### src/rtl/ele_disp.sv
// ele_disp: 4-digit multiplexed elevator status display with a burst beeper.
// Digit 3 = floor, 2 = direction glyph, 1 = seconds (dp lit), 0 = tenths.
module ele_disp #(
  parameter int unsigned SCAN_DIV  = 16,
  parameter int unsigned BEEP_HALF = 4,
  parameter int unsigned BURST_LEN = 32,
  parameter int unsigned BURST_CNT = 3
) (
  input  logic       clk,
  input  logic       sysclr_n,
  input  logic       en,
  input  logic [1:0] floor,
  input  logic       state_down,
  input  logic       state_stay,
  input  logic       state_up,
  input  logic [3:0] cnt_s_disp,
  input  logic [3:0] cnt_ms_disp,
  input  logic       beep_en,
  output logic [7:0] seg,
  output logic [3:0] dig_sel,
  output logic       beep,
  output logic       err
);

  localparam int unsigned DW = $clog2(SCAN_DIV);
  localparam int unsigned HW = (BEEP_HALF > 1) ? $clog2(BEEP_HALF) : 1;
  localparam int unsigned LW = $clog2(BURST_LEN);
  localparam logic [DW-1:0] DIV_LAST  = DW'(SCAN_DIV - 1);
  localparam logic [HW-1:0] HALF_LAST = HW'(BEEP_HALF - 1);
  localparam logic [LW-1:0] LEN_LAST  = LW'(BURST_LEN - 1);
  localparam logic [3:0]    BURSTS    = 4'(BURST_CNT);

  typedef struct packed {
    logic [1:0] floor;
    logic       up;
    logic       stay;
    logic       down;
    logic [3:0] s;
    logic [3:0] ms;
  } snap_t;

  localparam snap_t SNAP_RST = '{floor: 2'd0, up: 1'b0, stay: 1'b1, down: 1'b0,
                                 s: 4'd0, ms: 4'd0};

  typedef enum logic [1:0] {IDLE, TONE, GAP} beep_state_e;

  logic [DW-1:0] div_q, div_d;
  logic [1:0]    idx_q, idx_d;
  snap_t         snap_q, snap_d;
  logic [7:0]    seg_q, seg_d;
  logic [3:0]    dig_sel_q, dig_sel_d;
  logic          err_q, err_d;
  logic          been_q, been_d;
  beep_state_e   state_q, state_d;
  logic [LW-1:0] cyc_q, cyc_d;
  logic [HW-1:0] half_q, half_d;
  logic          phase_q, phase_d;
  logic [3:0]    burst_q, burst_d;
  logic          beep_d;
  logic          rise;

  function automatic logic [7:0] bcd_to_seg(input logic [3:0] v);
    case (v)
      4'd0:    return 8'hC0;
      4'd1:    return 8'hF9;
      4'd2:    return 8'hA4;
      4'd3:    return 8'hB0;
      4'd4:    return 8'h99;
      4'd5:    return 8'h92;
      4'd6:    return 8'h82;
      4'd7:    return 8'hF8;
      4'd8:    return 8'h80;
      4'd9:    return 8'h90;
      default: return 8'hFF;
    endcase
  endfunction

  function automatic logic dir_bad(input snap_t s);
    case ({s.up, s.stay, s.down})
      3'b100, 3'b010, 3'b001: return 1'b0;
      default:                return 1'b1;
    endcase
  endfunction

  function automatic logic [7:0] dir_glyph(input snap_t s);
    case ({s.up, s.stay, s.down})
      3'b100:  return 8'hFE;
      3'b010:  return 8'hBF;
      3'b001:  return 8'hF7;
      default: return 8'h86;
    endcase
  endfunction

  // All state registers
  always_ff @(posedge clk or negedge sysclr_n) begin
    if (!sysclr_n) begin
      div_q     <= '0;
      idx_q     <= 2'd3;
      snap_q    <= SNAP_RST;
      seg_q     <= '1;
      dig_sel_q <= '1;
      err_q     <= 1'b0;
      been_q    <= 1'b0;
      state_q   <= IDLE;
      cyc_q     <= '0;
      half_q    <= '0;
      phase_q   <= 1'b0;
      burst_q   <= '0;
    end else begin
      div_q     <= div_d;
      idx_q     <= idx_d;
      snap_q    <= snap_d;
      seg_q     <= seg_d;
      dig_sel_q <= dig_sel_d;
      err_q     <= err_d;
      been_q    <= been_d;
      state_q   <= state_d;
      cyc_q     <= cyc_d;
      half_q    <= half_d;
      phase_q   <= phase_d;
      burst_q   <= burst_d;
    end
  end

  // Scan divider, digit index and frame snapshot
  always_comb begin
    div_d  = div_q;
    idx_d  = idx_q;
    snap_d = snap_q;
    if (!en) begin
      div_d = '0;
      idx_d = 2'd3;
    end else if (div_q == DIV_LAST) begin
      div_d = '0;
      idx_d = idx_q - 2'd1;
    end else begin
      div_d = div_q + DW'(1);
    end
    // Loading at the last slot of digit 0 keeps a whole frame coherent.
    if (!en || (div_q == DIV_LAST && idx_q == 2'd0)) begin
      snap_d = {floor, state_up, state_stay, state_down, cnt_s_disp, cnt_ms_disp};
    end
    err_d = dir_bad(snap_q);
  end

  // Registered digit select and segment content
  always_comb begin
    dig_sel_d = '1;
    seg_d     = '1;
    if (en) begin
      dig_sel_d = ~(4'b0001 << idx_q);
      case (idx_q)
        2'd3:    seg_d = bcd_to_seg({2'b00, snap_q.floor} + 4'd1);
        2'd2:    seg_d = dir_glyph(snap_q);
        2'd1:    seg_d = bcd_to_seg(snap_q.s) & 8'h7F;
        default: seg_d = bcd_to_seg(snap_q.ms);
      endcase
    end
  end

  assign been_d = beep_en;
  assign rise   = beep_en && !been_q;

  // Beep FSM next state and burst counters
  always_comb begin
    state_d = state_q;
    cyc_d   = cyc_q;
    half_d  = half_q;
    phase_d = phase_q;
    burst_d = burst_q;
    if (!en) begin
      state_d = IDLE;
    end else begin
      case (state_q)
        IDLE: begin
          if (rise) begin
            state_d = TONE;
            cyc_d   = '0;
            half_d  = '0;
            phase_d = 1'b1;
            burst_d = '0;
          end
        end
        TONE: begin
          if (half_q == HALF_LAST) begin
            half_d  = '0;
            phase_d = ~phase_q;
          end else begin
            half_d = half_q + HW'(1);
          end
          if (cyc_q == LEN_LAST) begin
            cyc_d   = '0;
            burst_d = burst_q + 4'd1;
            state_d = ((burst_q + 4'd1) == BURSTS) ? IDLE : GAP;
          end else begin
            cyc_d = cyc_q + LW'(1);
          end
        end
        GAP: begin
          if (cyc_q == LEN_LAST) begin
            state_d = TONE;
            cyc_d   = '0;
            half_d  = '0;
            phase_d = 1'b1;
          end else begin
            cyc_d = cyc_q + LW'(1);
          end
        end
        default: state_d = IDLE;
      endcase
    end
  end

  // Beep FSM output
  always_comb begin
    beep_d = (state_q == TONE) && phase_q;
  end

  assign seg     = seg_q;
  assign dig_sel = dig_sel_q;
  assign err     = err_q;
  assign beep    = beep_d;

endmodule
### config.mk
export PLATFORM = asap7
export DESIGN_NAME = ele_disp
export DESIGN_NICKNAME = d
export VERILOG_FILES = /design/src/rtl/ele_disp.sv
export SDC_FILE = /design/constraint.sdc
export NUM_CORES = 1
export LEC_CHECK = 0
export ABC_AREA = 1
export BUFFER_PORTS_ARGS = -buffer_cell BUFx2_ASAP7_75t_R
export CAP_MARGIN = 10
export CORE_MARGIN = 1
export CORE_UTILIZATION = 50
export CORNER = BC
export CTS_CLUSTER_DIAMETER = 5
export CTS_CLUSTER_SIZE = 25
export DETAILED_ROUTE_END_ITERATION = 12
export PLACE_DENSITY = 0.71
export SYNTH_ARGS = -nofsm -noshare
export SYNTH_HDL_FRONTEND = slang
export SYNTH_SLANG_ARGS = --single-unit
### constraint.sdc
# times in ps, capacitances in fF
create_clock -name clk -period 180 [get_ports clk]
set_input_delay 18 -clock clk [delete_from_list [all_inputs] [get_ports clk]]
set_output_delay 18 -clock clk [all_outputs]
set_load 5 [all_outputs]
==> results of run 1 <==
worst max-delay path by stage:
stage / from / to / depth (start not counted)
after floorplan: div_q[0]$_DFF_PN0_ / snap_q[7]$_DFFE_PN0P_ / 7
after global placement: state_q[1]$_DFFE_PN0P_ / phase_q$_DFFE_PN0P_ / 6
after detailed placement: state_q[1]$_DFFE_PN0P_ / phase_q$_DFFE_PN0P_ / 6
after CTS: state_q[0]$_DFFE_PN0P_ / beep / 4
after global routing: state_q[1]$_DFFE_PN0P_ / phase_q$_DFFE_PN0P_ / 6
final: div_q[0]$_DFF_PN0_ / snap_q[6]$_DFFE_PN0P_ / 7
cell families (layout without fill, tap and decap cells):
group | count (synthesis) | count (layout) | share of synthesized area
flip-flops | 46 | 46 | 0.412
AO/OA/AOI/OAI | 85 | 85 | 0.220
other | 1 | 46 | 0.00103
XOR/XNOR | 2 | 2 | 0.00759
buffers and inverters | 65 | 144 | 0.0890
AND/OR/NAND/NOR | 116 | 116 | 0.270
metal layers:
layer / GRT usage / up-vias / routed length [microns]
M5: 0.0145 / 0 / 12
M3: 0.142 / 117 / 330
M6: 0 / 0 / 0
M2: 0.170 / 1530 / 269
M4: 0.0214 / 15 / 51
M7: 0 / - / 0
M1: - / 1188 / -
Yosys cell counts, drive strengths merged:
cell | number | area, sq um
NAND2 | 63 | 6.04
INV | 50 | 2.29
DFFASRHQN | 46 | 17.4
OAI21 | 36 | 4.20
NOR2 | 25 | 2.36
AO21 | 18 | 1.59
AOI21 | 16 | 1.87
BUF | 15 | 1.47
OA21 | 12 | 1.22
AND2 | 7 | 0.612
AND3 | 6 | 0.525
NAND3 | 6 | 0.962
OR3 | 3 | 0.262
AND4 | 2 | 0.204
AOI22 | 2 | 0.292
OR2 | 2 | 0.175
XNOR2 | 2 | 0.321
NOR3 | 1 | 0.160
OAI22 | 1 | 0.146
OR4 | 1 | 0.102
TIEHI | 1 | 0.0437
power groups by stage:
stage | clock network, W | logic [W] | registers [W]
after floorplan | 0 | 0.000572 | 0.000490
after global placement | 0 | 0.000653 | 0.000516
after detailed placement | 0 | 0.000658 | 0.000517
after CTS | 0.000230 | 0.000687 | 0.000501
after global routing | 0.000238 | 0.000735 | 0.000506
final | 0.000225 | 0.000700 | 0.000500
worst max-delay path: cells and delay by family (launching register included):
kind,cells,cell delay [ps]
flip-flops,1,57
buffers and inverters,1,22
AO/OA/AOI/OAI,2,28
AND/OR/NAND/NOR,4,51
cells in the final DEF, fill, tap and decap left out, types with 7 or more instances in the layout:
cell,instances
AOI21x1,16
DFFASRHQNx1,46
BUFx2,67
NOR2x1,22
BUFx3,20
AO21x1,17
OAI21x1,36
TIEHIx1,46
NAND2x2,9
NAND2x1,54
INVx1,48
AND2x2,7
OA21x2,12
registers in the layout (all words and copies together) (netlist names):
signal and count:
been_q 1, burst_q 4, cyc_q 5, dig_sel 3, div_q 4, err 1, half_q 2, idx_q 2
phase_q 1, seg 8, snap_q 13, state_q 2
timing repair:
action / in CTS / in global routing
hold endpoints to repair: 24 / 1
pin swaps: 0 / 1
setup buffers: 1 / 2
setup endpoints to repair: 1 / 2
hold buffers: 31 / 1
resized for setup: 0 / 1
cell type report:
cell class	instances	share of cell area
multi-input cells	203	0.401
flip-flops and latches	46	0.332
repair buffers	86	0.132
inverters	50	0.0436
tie cells	46	0.0383
well taps	66	0.0367
clock buffers	8	0.0161
metrics by stage:
stage | total power (W) | std cells | TNS, ps
global placement | 0.00117 | 462 | 0
finish | 0.00142 | 505 | 0
floorplan | 0.00106 | 360 | 0
detailed placement | 0.00118 | 462 | 0
CTS | 0.00142 | 502 | 0
global route | 0.00148 | 505 | -0.145
==> PnR_summary.wiki, run 1 <==
{| class="wikitable"
! Metric !! Value
|-
| Outcome || completed
|-
| Share of post-route cells with drive strength above 1 || 0.301
|-
| Number of endpoints failing setup at the final stage || 0
|-
| Total standard cell area after synthesis || roughly 42 sq um
|-
| WHS Endpoint || seg[1]$_DFF_PN1_
|-
| LEAKAGE || about 27 nW
|-
| Effective utilization at floorplan || 0.520
|-
| Post-route minimum period || about 170 ps
|-
| Drt wl/cell || 1.31 microns
|-
| Net Sw Frac || 0.426
|-
| Crit path arrival time || roughly 200 ps
|-
| Number of register bits inferred by synthesis || 46
|-
| Area post-placement || between 40 and 50 sq um
|-
| Reg2reg path depth || 7
|-
| Vias per std cell || approximately 5.6
|-
| Maximum count of clock buffers along a single path || 2
|-
| Maximum number of pins on one net before global-route repair || 25
|-
| Core footprint || just over 80 sq um
|-
| Worst IR drop on VDD || 6.65 mV
|-
| Latest clock arrival within the worst-skew pair || a little over 40 ps
|-
| Clock slew at reported path FFs || around 29 ps
|-
| Number of max-slew violations in the final report || 0
|-
| Total global routing overflow || 0
|-
| Post-route cell area || 52.5 sq um
|-
| Total routing usage reported by global routing || 0.0713
|-
| Hold Crit Start || en
|-
| Layout overhead on the synthesized area || 24.1%
|-
| Vias in the first global route || around 2,800
|-
| Via count of the routed design || 2,850
|-
| Worst-case register-to-register setup slack || between 5 and 6 ps
|-
| TritonCTS clock tree || built
|-
| Number of antenna repair diodes || 0
|-
| Area taken by flip-flops and latches || 17.4 sq um
|-
| Source of the worst register-to-register timing path || div_q[0]$_DFF_PN0_
|-
| Multi-input gate area || between 20 and 25 sq um
|-
| Number of primary I/O pins || 31
|-
| Post-Route WL || about 660 microns
|-
| # fillers || between 400 and 500
|-
| Worst reg2reg endpoint || snap_q[6]$_DFFE_PN0P_
|-
| Total iterations of the first detailed-routing run || 3
|-
| Clock group share of total power || 0.158
|-
| CP cell instances || NOR2x2 > NAND2x1 > OA21x2 > NOR2x2 > BUFx6f > NAND2x1 > OAI21x1
|-
| Combinational power share || 0.491
|-
| Die outline width || about 11 microns
|-
| Die Outline Area || 125 sq um
|-
| Count of clock tree sinks || between 40 and 50
|-
| Count of buffers from port buffering || 30
|-
| Worst hold-check slack || 5.10 ps
|-
| Final clock period utilization by the worst path || 0.967
|-
| Slowest stage cell on the critical path || DFFASRHQNx1
|-
| Hold Crit Depth || 4
|-
| Power per cell area || 27,200 nW/um^2
|-
| Required arrival time at the worst endpoint || roughly 210 ps
|-
| Max-slew headroom at the worst pin || 0.828
|-
| Max incr delay on CP || approximately 57 ps
|-
| Max Clk Rate || 5740 MHz
|-
| Routed Antenna Nets || 0
|-
| Maximum fanout along the worst path || 8
|-
| Internal cell power || just over 0.0008 W
|-
| Root cell of the clock tree || BUFx2
|-
| Kind of capture point of the worst setup path || flip-flop
|-
| Synthesized instance count || between 300 and 400
|-
| Tightest Pin Transition || ~55 ps
|-
| Residual DRC || 0
|-
| End-of-flow core utilization || 0.645
|-
| Height of the chip || 11.2 microns
|-
| Number of H-tree branching levels || 2
|-
| Total of max-cap violations || 0
|-
| Violation count after the first detailed-route iteration || 20
|-
| Count of synthesis-stage warnings from yosys || 1
|-
| Seq pwr share || 0.351
|-
| Switching power total || roughly 0.00061 W
|-
| Cell Rows || 33
|-
| Startpoint type of the worst setup path || flip-flop
|-
| HPWL after DPL || 539 microns
|-
| Count of unique library cells instantiated by Yosys || 29
|-
| Total clock buffers created by CTS || 5
|-
| Hold Violations, Final || 0
|-
| Worst setup timing slack at the placement stage || 9.24 ps
|-
| Register area share after synthesis || 0.412
|-
| Net count reported at finish || approximately 460
|-
| Mean area per synthesized cell || between 0.1 and 0.15 sq um
|-
| Worst min path class || primary input to flip-flop
|-
| Classification of the worst setup path || flip-flop to flip-flop
|-
| Worst-case clock skew || between 4 and 5 ps
|-
| Global placer's final weighted congestion || approximately 0.55
|-
| Global-route wire length before repair || 1.19 mm
|-
| Worst setup slack after layout || 5.89 ps
|}
(Power assumes the default switching activity.)
==> run 2: changes to the inputs <==
Settings changed: PLACE_DENSITY 0.71 to 0.73, SETUP_SLACK_MARGIN from default to 15.0.
==> run 2 against run 1 <==
Against the previous run:
- maximum frequency down 1.1%
- die area unchanged
- via count up 3.5%
- worst hold slack better by 2.7 ps
- critical endpoint is now cyc_q[2]$_DFFE_PN0P_
- clock skew down 0.12 ps
- sequential power down 2%
==> PnR_summary.wiki, run 2 (synthesis gave the netlist of run 1 again) <==
{| class="wikitable"
! Metric !! Value
|-
| Worst-case clock skew || 4.58 ps (-0.117 ps)
|-
| Routed Antenna Nets || 0 (unchanged)
|-
| Required arrival time at the worst endpoint || 206 ps (about the same)
|-
| Cell Rows || 33 (unchanged)
|-
| Area post-placement || 48.4 sq um (-1.2%)
|-
| Power consumption || 0.00154 W (+8.4%)
|-
| Latest clock arrival within the worst-skew pair || 42 ps (about the same)
|-
| Max Clk Rate || 5680 MHz (-1.1%)
|-
| Maximum count of clock buffers along a single path || 2 (unchanged)
|-
| Share of post-route cells with drive strength above 1 || 0.352 (+0.0517)
|-
| Vias in the first global route || 2,801 (+1.8%)
|-
| Crit path arrival time || 202 ps (about the same)
|-
| Count of buffers from port buffering || 30 (unchanged)
|-
| RSZ-0062 raised after global routing || true
|-
| Number of endpoints failing setup at the final stage || 0 (unchanged)
|-
| Post-route cell area || 54.9 sq um (+4.5%)
|-
| Total global routing overflow || 0 (unchanged)
|-
| Height of the chip || 11.2 microns (unchanged)
|-
| Worst min path class || primary input to flip-flop
|-
| Wire length on M3 || 347 microns (+5.2%)
|-
| Worst setup timing slack at the placement stage || 6.48 ps (-2.76 ps)
|-
| Library cell appearing most often on the critical path || BUFx6f
|-
| Vias per std cell || 5.68 (+0.56%)
|-
| LEAKAGE || 29.5 nW (+10%)
|-
| Layout overhead on the synthesized area || 29.7%
|-
| Total clock buffers created by CTS || 5 (unchanged)
|-
| Worst IR drop on VDD || 7.62 mV (+15%)
|-
| Clock slew at reported path FFs || 32 ps (+3 ps)
|-
| Effective utilization at floorplan || 0.520 (unchanged)
|-
| Hold Violations, Final || 0 (unchanged)
|-
| Power per cell area || 28,200 nW/um^2 (+3.7%)
|-
| Commonest non-fill, non-tap cell in the layout || BUFx2
|-
| Max-slew headroom at the worst pin || 0.769 (-0.0587)
|-
| Bufs and invs on worst path || 3 (+2)
|-
| Tightest Pin Transition || 74.0 ps (+18.8 ps)
|-
| TritonCTS clock tree || built
|-
| Most frequent cells in the layout || BUFx2 (66), NAND2x1 (46), DFFASRHQNx1 (46), TIEHIx1 (46), INVx1 (45)
|-
| Core footprint || 81.3 sq um (unchanged)
|-
| M2 Wirelength || 288 microns (+7.1%)
|-
| Outcome || completed
|-
| Global-route wire length before repair || 1.20 mm (+1.2%)
|-
| Maximum fanout along the worst path || 5 (-3)
|-
| Via count of the routed design || 2,951 (+3.5%)
|-
| CP cell instances || BUFx3 > BUFx6f > NAND2x2 > OAI21x1 > NOR2x2 > BUFx6f > NAND2x1 > AOI22x1
|-
| Root cell of the clock tree || BUFx2
|-
| Violation count after the first detailed-route iteration || 50 (+150%)
|-
| Die Outline Area || 125 sq um (unchanged)
|-
| Number of max-slew violations in the final report || 0 (unchanged)
|-
| Number of H-tree branching levels || 2 (unchanged)
|-
| Maximum number of pins on one net before global-route repair || 47 (+88%)
|-
| Count of clock tree sinks || 46 (unchanged)
|-
| Worst setup slack after layout || 4.04 ps (-1.85 ps)
|-
| Total of max-cap violations || 0 (unchanged)
|-
| HPWL after DPL || 507 microns (-5.9%)
|-
| Largest Register || snap_q
|-
| Total routing usage reported by global routing || 0.0724 (+0.00109)
|-
| Post-route minimum period || 176 ps (+1.85 ps)
|-
| Drt wl/cell || 1.36 microns (+3.3%)
|-
| Gate family responsible for the most delay along the worst path || buffers and inverters
|-
| Number of flip-flops under the largest register name || 13 (unchanged)
|-
| Global placer's final weighted congestion || 0.539 (-2.2%)
|-
| M4 routed WL || 46 microns (-9.8%)
|-
| Count of non-filler cells in the finished layout || 520 (+3.0%)
|-
| Number of antenna repair diodes || 0 (unchanged)
|-
| Net count reported at finish || 470 (+3.3%)
|-
| Kind of capture point of the worst setup path || flip-flop
|-
| Final clock period utilization by the worst path || 0.978 (+0.0103)
|-
| Die outline width || 11.2 microns (unchanged)
|-
| Max incr delay on CP || 48 ps (-8 ps)
|-
| Classification of the worst setup path || flip-flop to flip-flop
|-
| Number of primary I/O pins || 31 (unchanged)
|-
| Placed Cells || 456 (-1.3%)
|-
| Total iterations of the first detailed-routing run || 4 (+1)
|-
| Residual DRC || 0 (unchanged)
|-
| Startpoint type of the worst setup path || flip-flop
|-
| Post-Route WL || 705 microns (+6.3%)
|-
| Slowest stage cell on the critical path || DFFASRHQNx1
|}
run 2: cell type report:
class / instances / area [sq um]
clock buffers: 7 / 0.831
clock inverters: 1 / 0.0729
fillers: 431 / 26.5
inverters: 50 / 2.33
multi-input cells: 203 / 21.7
flip-flops and latches: 46 / 17.4
well taps: 66 / 1.92
tie cells: 46 / 2.01
repair buffers: 101 / 8.50
run 2: final timing paths:
path	start	end	slack, ps	cells past startpoint
setup / recovery	state_q[0]$_DFFE_PN0P_	cyc_q[2]$_DFFE_PN0P_	4	8
hold / removal	floor[1]	snap_q[12]$_DFFE_PN0P_	8	5
setup reg to reg	state_q[0]$_DFFE_PN0P_	cyc_q[2]$_DFFE_PN0P_	4	8
hold reg to reg	snap_q[10]$_DFFE_PN0P_	snap_q[10]$_DFFE_PN0P_	42	1
max in group asynchronous	sysclr_n	seg[2]$_DFF_PN1_	124	4
min in group asynchronous	sysclr_n	snap_q[4]$_DFFE_PN0P_	10	4
run 2: tightest hold or removal path, cell delays in order:
cell	delay, ps
BUFx2	10
BUFx2	12
BUFx2	13
NAND2x2	6
OAI21x1	5
run 2: power breakdown:
| group | switching [W] | internal, W |
|---|---|---|
| sequential | 0.0000737 | 0.000418 |
| combinational | 0.000447 | 0.000363 |
| clock | 0.000126 | 0.000117 |
run 2: metal layers:
metal  up-vias  share of wire  global-route usage
M7           -              0                   0
M6           0              0                   0
M5           0          0.031              0.0199
M4          22          0.065              0.0221
M3         106           0.49               0.145
M2        1605           0.41               0.167
M1        1218              -                   -
run 2: stage by stage:
stage / hold slack (ps) / util / setup TNS (ps)
4_1_cts: 6.47 / 0.653 / 0
6_report: 7.82 / 0.675 / 0
5_1_grt: 5.93 / 0.675 / -1.92
3_5_place_dp: 20.9 / 0.596 / 0
3_3_place_gp: 20.7 / 0.596 / 0
2_1_floorplan: -7.79 / - / 0
run 2: repair_timing:
action,in CTS,in global routing
hold buffers,32,0
setup endpoints to repair,23,29
endpoints found under the hold margin,52,0
setup buffers,14,8
resized for setup,2,24
pin swaps,5,26
cloned,1,1
==> run 3: changes to the inputs <==
Settings changed: PLACE_DENSITY 0.73 to 0.75.
Clock period 180 ps to 144 ps, I/O delays scaled along.
==> run 3 against run 2 <==
Against the previous run:
- the flow now finishes with violations (negative setup slack)
- global-route usage increased by 0.92 points
- setup slack got worse by 35 ps
- sequential cell count unchanged
- final area increased by 11%
- routed wire length increased by 12%
- via count increased by 8.2%
- utilization increased by 7.7 points
- non-clock buffer count increased by 48
- clock-buffer cell count unchanged
- worst hold slack got worse by 5.8 ps
- highest routed layer unchanged
==> PnR_summary.wiki, run 3 (synthesis gave the netlist of run 1 again) <==
{| class="wikitable"
! Metric !! Value
|-
| Die Outline Area || 125 sq um (unchanged)
|-
| Residual DRC || 0 (unchanged)
|-
| Startpoint type of the worst setup path || flip-flop
|-
| Number of endpoints failing setup at the final stage || 37 (+37)
|-
| Via count of the routed design || 3,192 (+8.2%)
|-
| Height of the chip || 11.2 microns (unchanged)
|-
| Count of clock tree sinks || 46 (unchanged)
|-
| Drt wl/cell || 1.39 microns (+2.8%)
|-
| Layout overhead on the synthesized area || 44.5%
|-
| Internal cell power || 0.00124 W (+38%)
|-
| # fillers || 392 (-9.0%)
|-
| Global-route wire length before repair || 1.33 mm (+11%)
|-
| Count of buffers from port buffering || 30 (unchanged)
|-
| Number of flip-flops under the largest register name || 13 (unchanged)
|-
| Tightest Pin Transition || 77.6 ps (+3.68 ps)
|-
| RSZ-0062 raised after global routing || true
|-
| Post-Route WL || 792 microns (+12%)
|-
| Cell Rows || 33 (unchanged)
|-
| Effective utilization at floorplan || 0.520 (unchanged)
|-
| Required arrival time at the worst endpoint || 130 ps (-77 ps)
|-
| Classification of the worst setup path || flip-flop to primary output
|-
| Core footprint || 81.3 sq um (unchanged)
|-
| Clock group share of total power || 0.137 (-0.020)
|-
| Reg2reg path depth || 10 (+2)
|-
| Kind of capture point of the worst setup path || primary output
|-
| Worst setup slack after layout || -31.1 ps (-35.2 ps)
|-
| Critical Path Stages || 5 (-3)
|-
| HPWL after DPL || 564 microns (+11%)
|-
| Violated checks || negative setup slack
|-
| Share of post-route cells with drive strength above 1 || 0.468 (+0.116)
|-
| Commonest non-fill, non-tap cell in the layout || BUFx3
|-
| TritonCTS clock tree || built
|-
| Power per cell area || 34,800 nW/um^2 (+24%)
|-
| Seq pwr share || 0.285 (-0.033)
|-
| Crit path arrival time || 161 ps (-42 ps)
|-
| Total clock buffers created by CTS || 5 (unchanged)
|-
| Most frequent cells in the layout || BUFx3 (83), BUFx2 (52), DFFASRHQNx1 (46), TIEHIx1 (46)
|-
| Outcome || complete, but fails checks
|-
| Net Sw Frac || 0.415 (-0.00311)
|-
| LEAKAGE || 36.8 nW (+25%)
|-
| Worst min path class || primary input to async pin
|-
| Maximum fanout along the worst path || 2 (-3)
|-
| Slowest stage cell on the critical path || DFFASRHQNx1
|-
| Post-route minimum period || ~180 ps
|-
| Die outline width || 11.2 microns (unchanged)
|-
| Worst hold-check slack || 1.98 ps (-5.85 ps)
|-
| Max incr delay on CP || 50 ps (about the same)
|-
| Switching power total || 0.000883 W (+37%)
|-
| Largest Register || snap_q
|-
| Maximum count of clock buffers along a single path || 2 (unchanged)
|-
| M2 Wirelength || 286 microns (-0.69%)
|-
| Final clock period utilization by the worst path || 1.22
|-
| Combinational power share || 0.579 (+0.054)
|-
| Library cell appearing most often on the critical path || BUFx6f
|-
| Root cell of the clock tree || BUFx2
|-
| Bufs and invs on worst path || 4 (+1)
|-
| Power consumption || 0.00213 W (+38%)
|-
| M4 routed WL || 65 microns (+41%)
|-
| CP cell instances || BUFx6f > INVx4 > BUFx6f > AND3x4 > BUFx6f
|-
| Gate family responsible for the most delay along the worst path || flip-flops
|-
| Worst-case clock skew || 4.44 ps (-0.143 ps)
|-
| Total routing usage reported by global routing || 0.0816 (+0.00923)
|-
| Vias per std cell || 5.62 (-0.97%)
|-
| Global placer's final weighted congestion || 0.559 (+3.6%)
|-
| Latest clock arrival within the worst-skew pair || 42 ps (about the same)
|-
| Number of antenna repair diodes || 0 (unchanged)
|-
| Clock slew at reported path FFs || 31 ps (about the same)
|-
| Max Clk Rate || 5710 MHz
|-
| Violation count after the first detailed-route iteration || 50 (unchanged)
|-
| Total global routing overflow || 0 (unchanged)
|-
| Routed Antenna Nets || 0 (unchanged)
|-
| Max-slew headroom at the worst pin || 0.757 (-0.0115)
|-
| Number of H-tree branching levels || 2 (unchanged)
|-
| Vias in the first global route || 3,031 (+8.2%)
|-
| Wire length on M3 || 420 microns (+21%)
|-
| Maximum number of pins on one net before global-route repair || 47 (unchanged)
|-
| Total iterations of the first detailed-routing run || 3 (-1)
|-
| Number of max-slew violations in the final report || 0 (unchanged)
|-
| Number of primary I/O pins || 31 (unchanged)
|-
| Hold Violations, Final || 0 (unchanged)
|-
| Net count reported at finish || 518 (+10%)
|-
| Worst IR drop on VDD || 11.3 mV (+48%)
|-
| Total of max-cap violations || 0 (unchanged)
|}
==> run 3: area by class of cell <==
class                           count  area (sq um)  area share
Clock buffer                        7         0.773      0.0126
Clock inverter                      1        0.0875     0.00143
Inverter                           50          2.52      0.0413
Multi-Input combinational cell    203          22.9       0.374
Sequential cell                    46          17.4       0.285
Tap cell                           66          1.92      0.0315
Tie cell                           46          2.01      0.0329
Timing Repair Buffer              149          13.5       0.220
==> run 3: power by group through the flow <==
stage | combinational, W | clock, W | sequential (W)
floorplan | 0.000771 | 0 | 0.000616
global placement | 0.00100 | 0 | 0.000619
detailed placement | 0.00102 | 0 | 0.000621
CTS | 0.00115 | 0.000294 | 0.000605
global route | 0.00128 | 0.000307 | 0.000611
finish | 0.00123 | 0.000290 | 0.000605
==> run 3: tightest hold or removal path, stage by stage <==
cell and delay, ps:
BUFx2 10, BUFx2 11, BUFx2 12, BUFx6f 24
==> run 3: path summary, 6_finish.rpt <==
check,slack (ps),startpoint,to
max,-31,state_q[0]$_DFFE_PN0P_,beep
min,2,sysclr_n,snap_q[7]$_DFFE_PN0P_
max reg2reg,-29,state_q[0]$_DFFE_PN0P_,half_q[0]$_DFFE_PN0P_
min reg2reg,43,snap_q[10]$_DFFE_PN0P_,snap_q[10]$_DFFE_PN0P_
max in group asynchronous,91,sysclr_n,seg[2]$_DFF_PN1_
min in group clk,4,cnt_ms_disp[2],snap_q[2]$_DFFE_PN0P_
==> run 3: metal layers <==
layer,vias up,global-route usage,share of wire
M1,1314,-,-
M2,1723,0.180,0.36
M3,137,0.173,0.53
M4,18,0.0195,0.082
M5,0,0.0239,0.024
M6,0,0,0
M7,-,0,0
==> run 3: through the flow <==
stage	instances	cell area (sq um)	utilization	setup TNS [ps]	setup slack (ps)
4_1_cts	559	59.5	0.731	-559	-34.3
6_report	568	61.1	0.751	-578	-31.1
2_1_floorplan	360	45.4	-	-403	-24.0
5_1_grt	568	61.1	0.751	-774	-36.8
3_3_place_gp	503	53.8	0.661	-170	-11.9
3_5_place_dp	503	53.8	0.661	-212	-14.0
==> run 3: what timing repair did <==
action                                  in CTS  in global routing
setup buffers                               15                  9
endpoints found under the setup margin      40                 55
pin swaps                                   22                 15
gates resized for setup                     26                 27
hold buffers                                31                  0
gates cloned                                 2                  0
endpoints found under the hold margin       60                  0
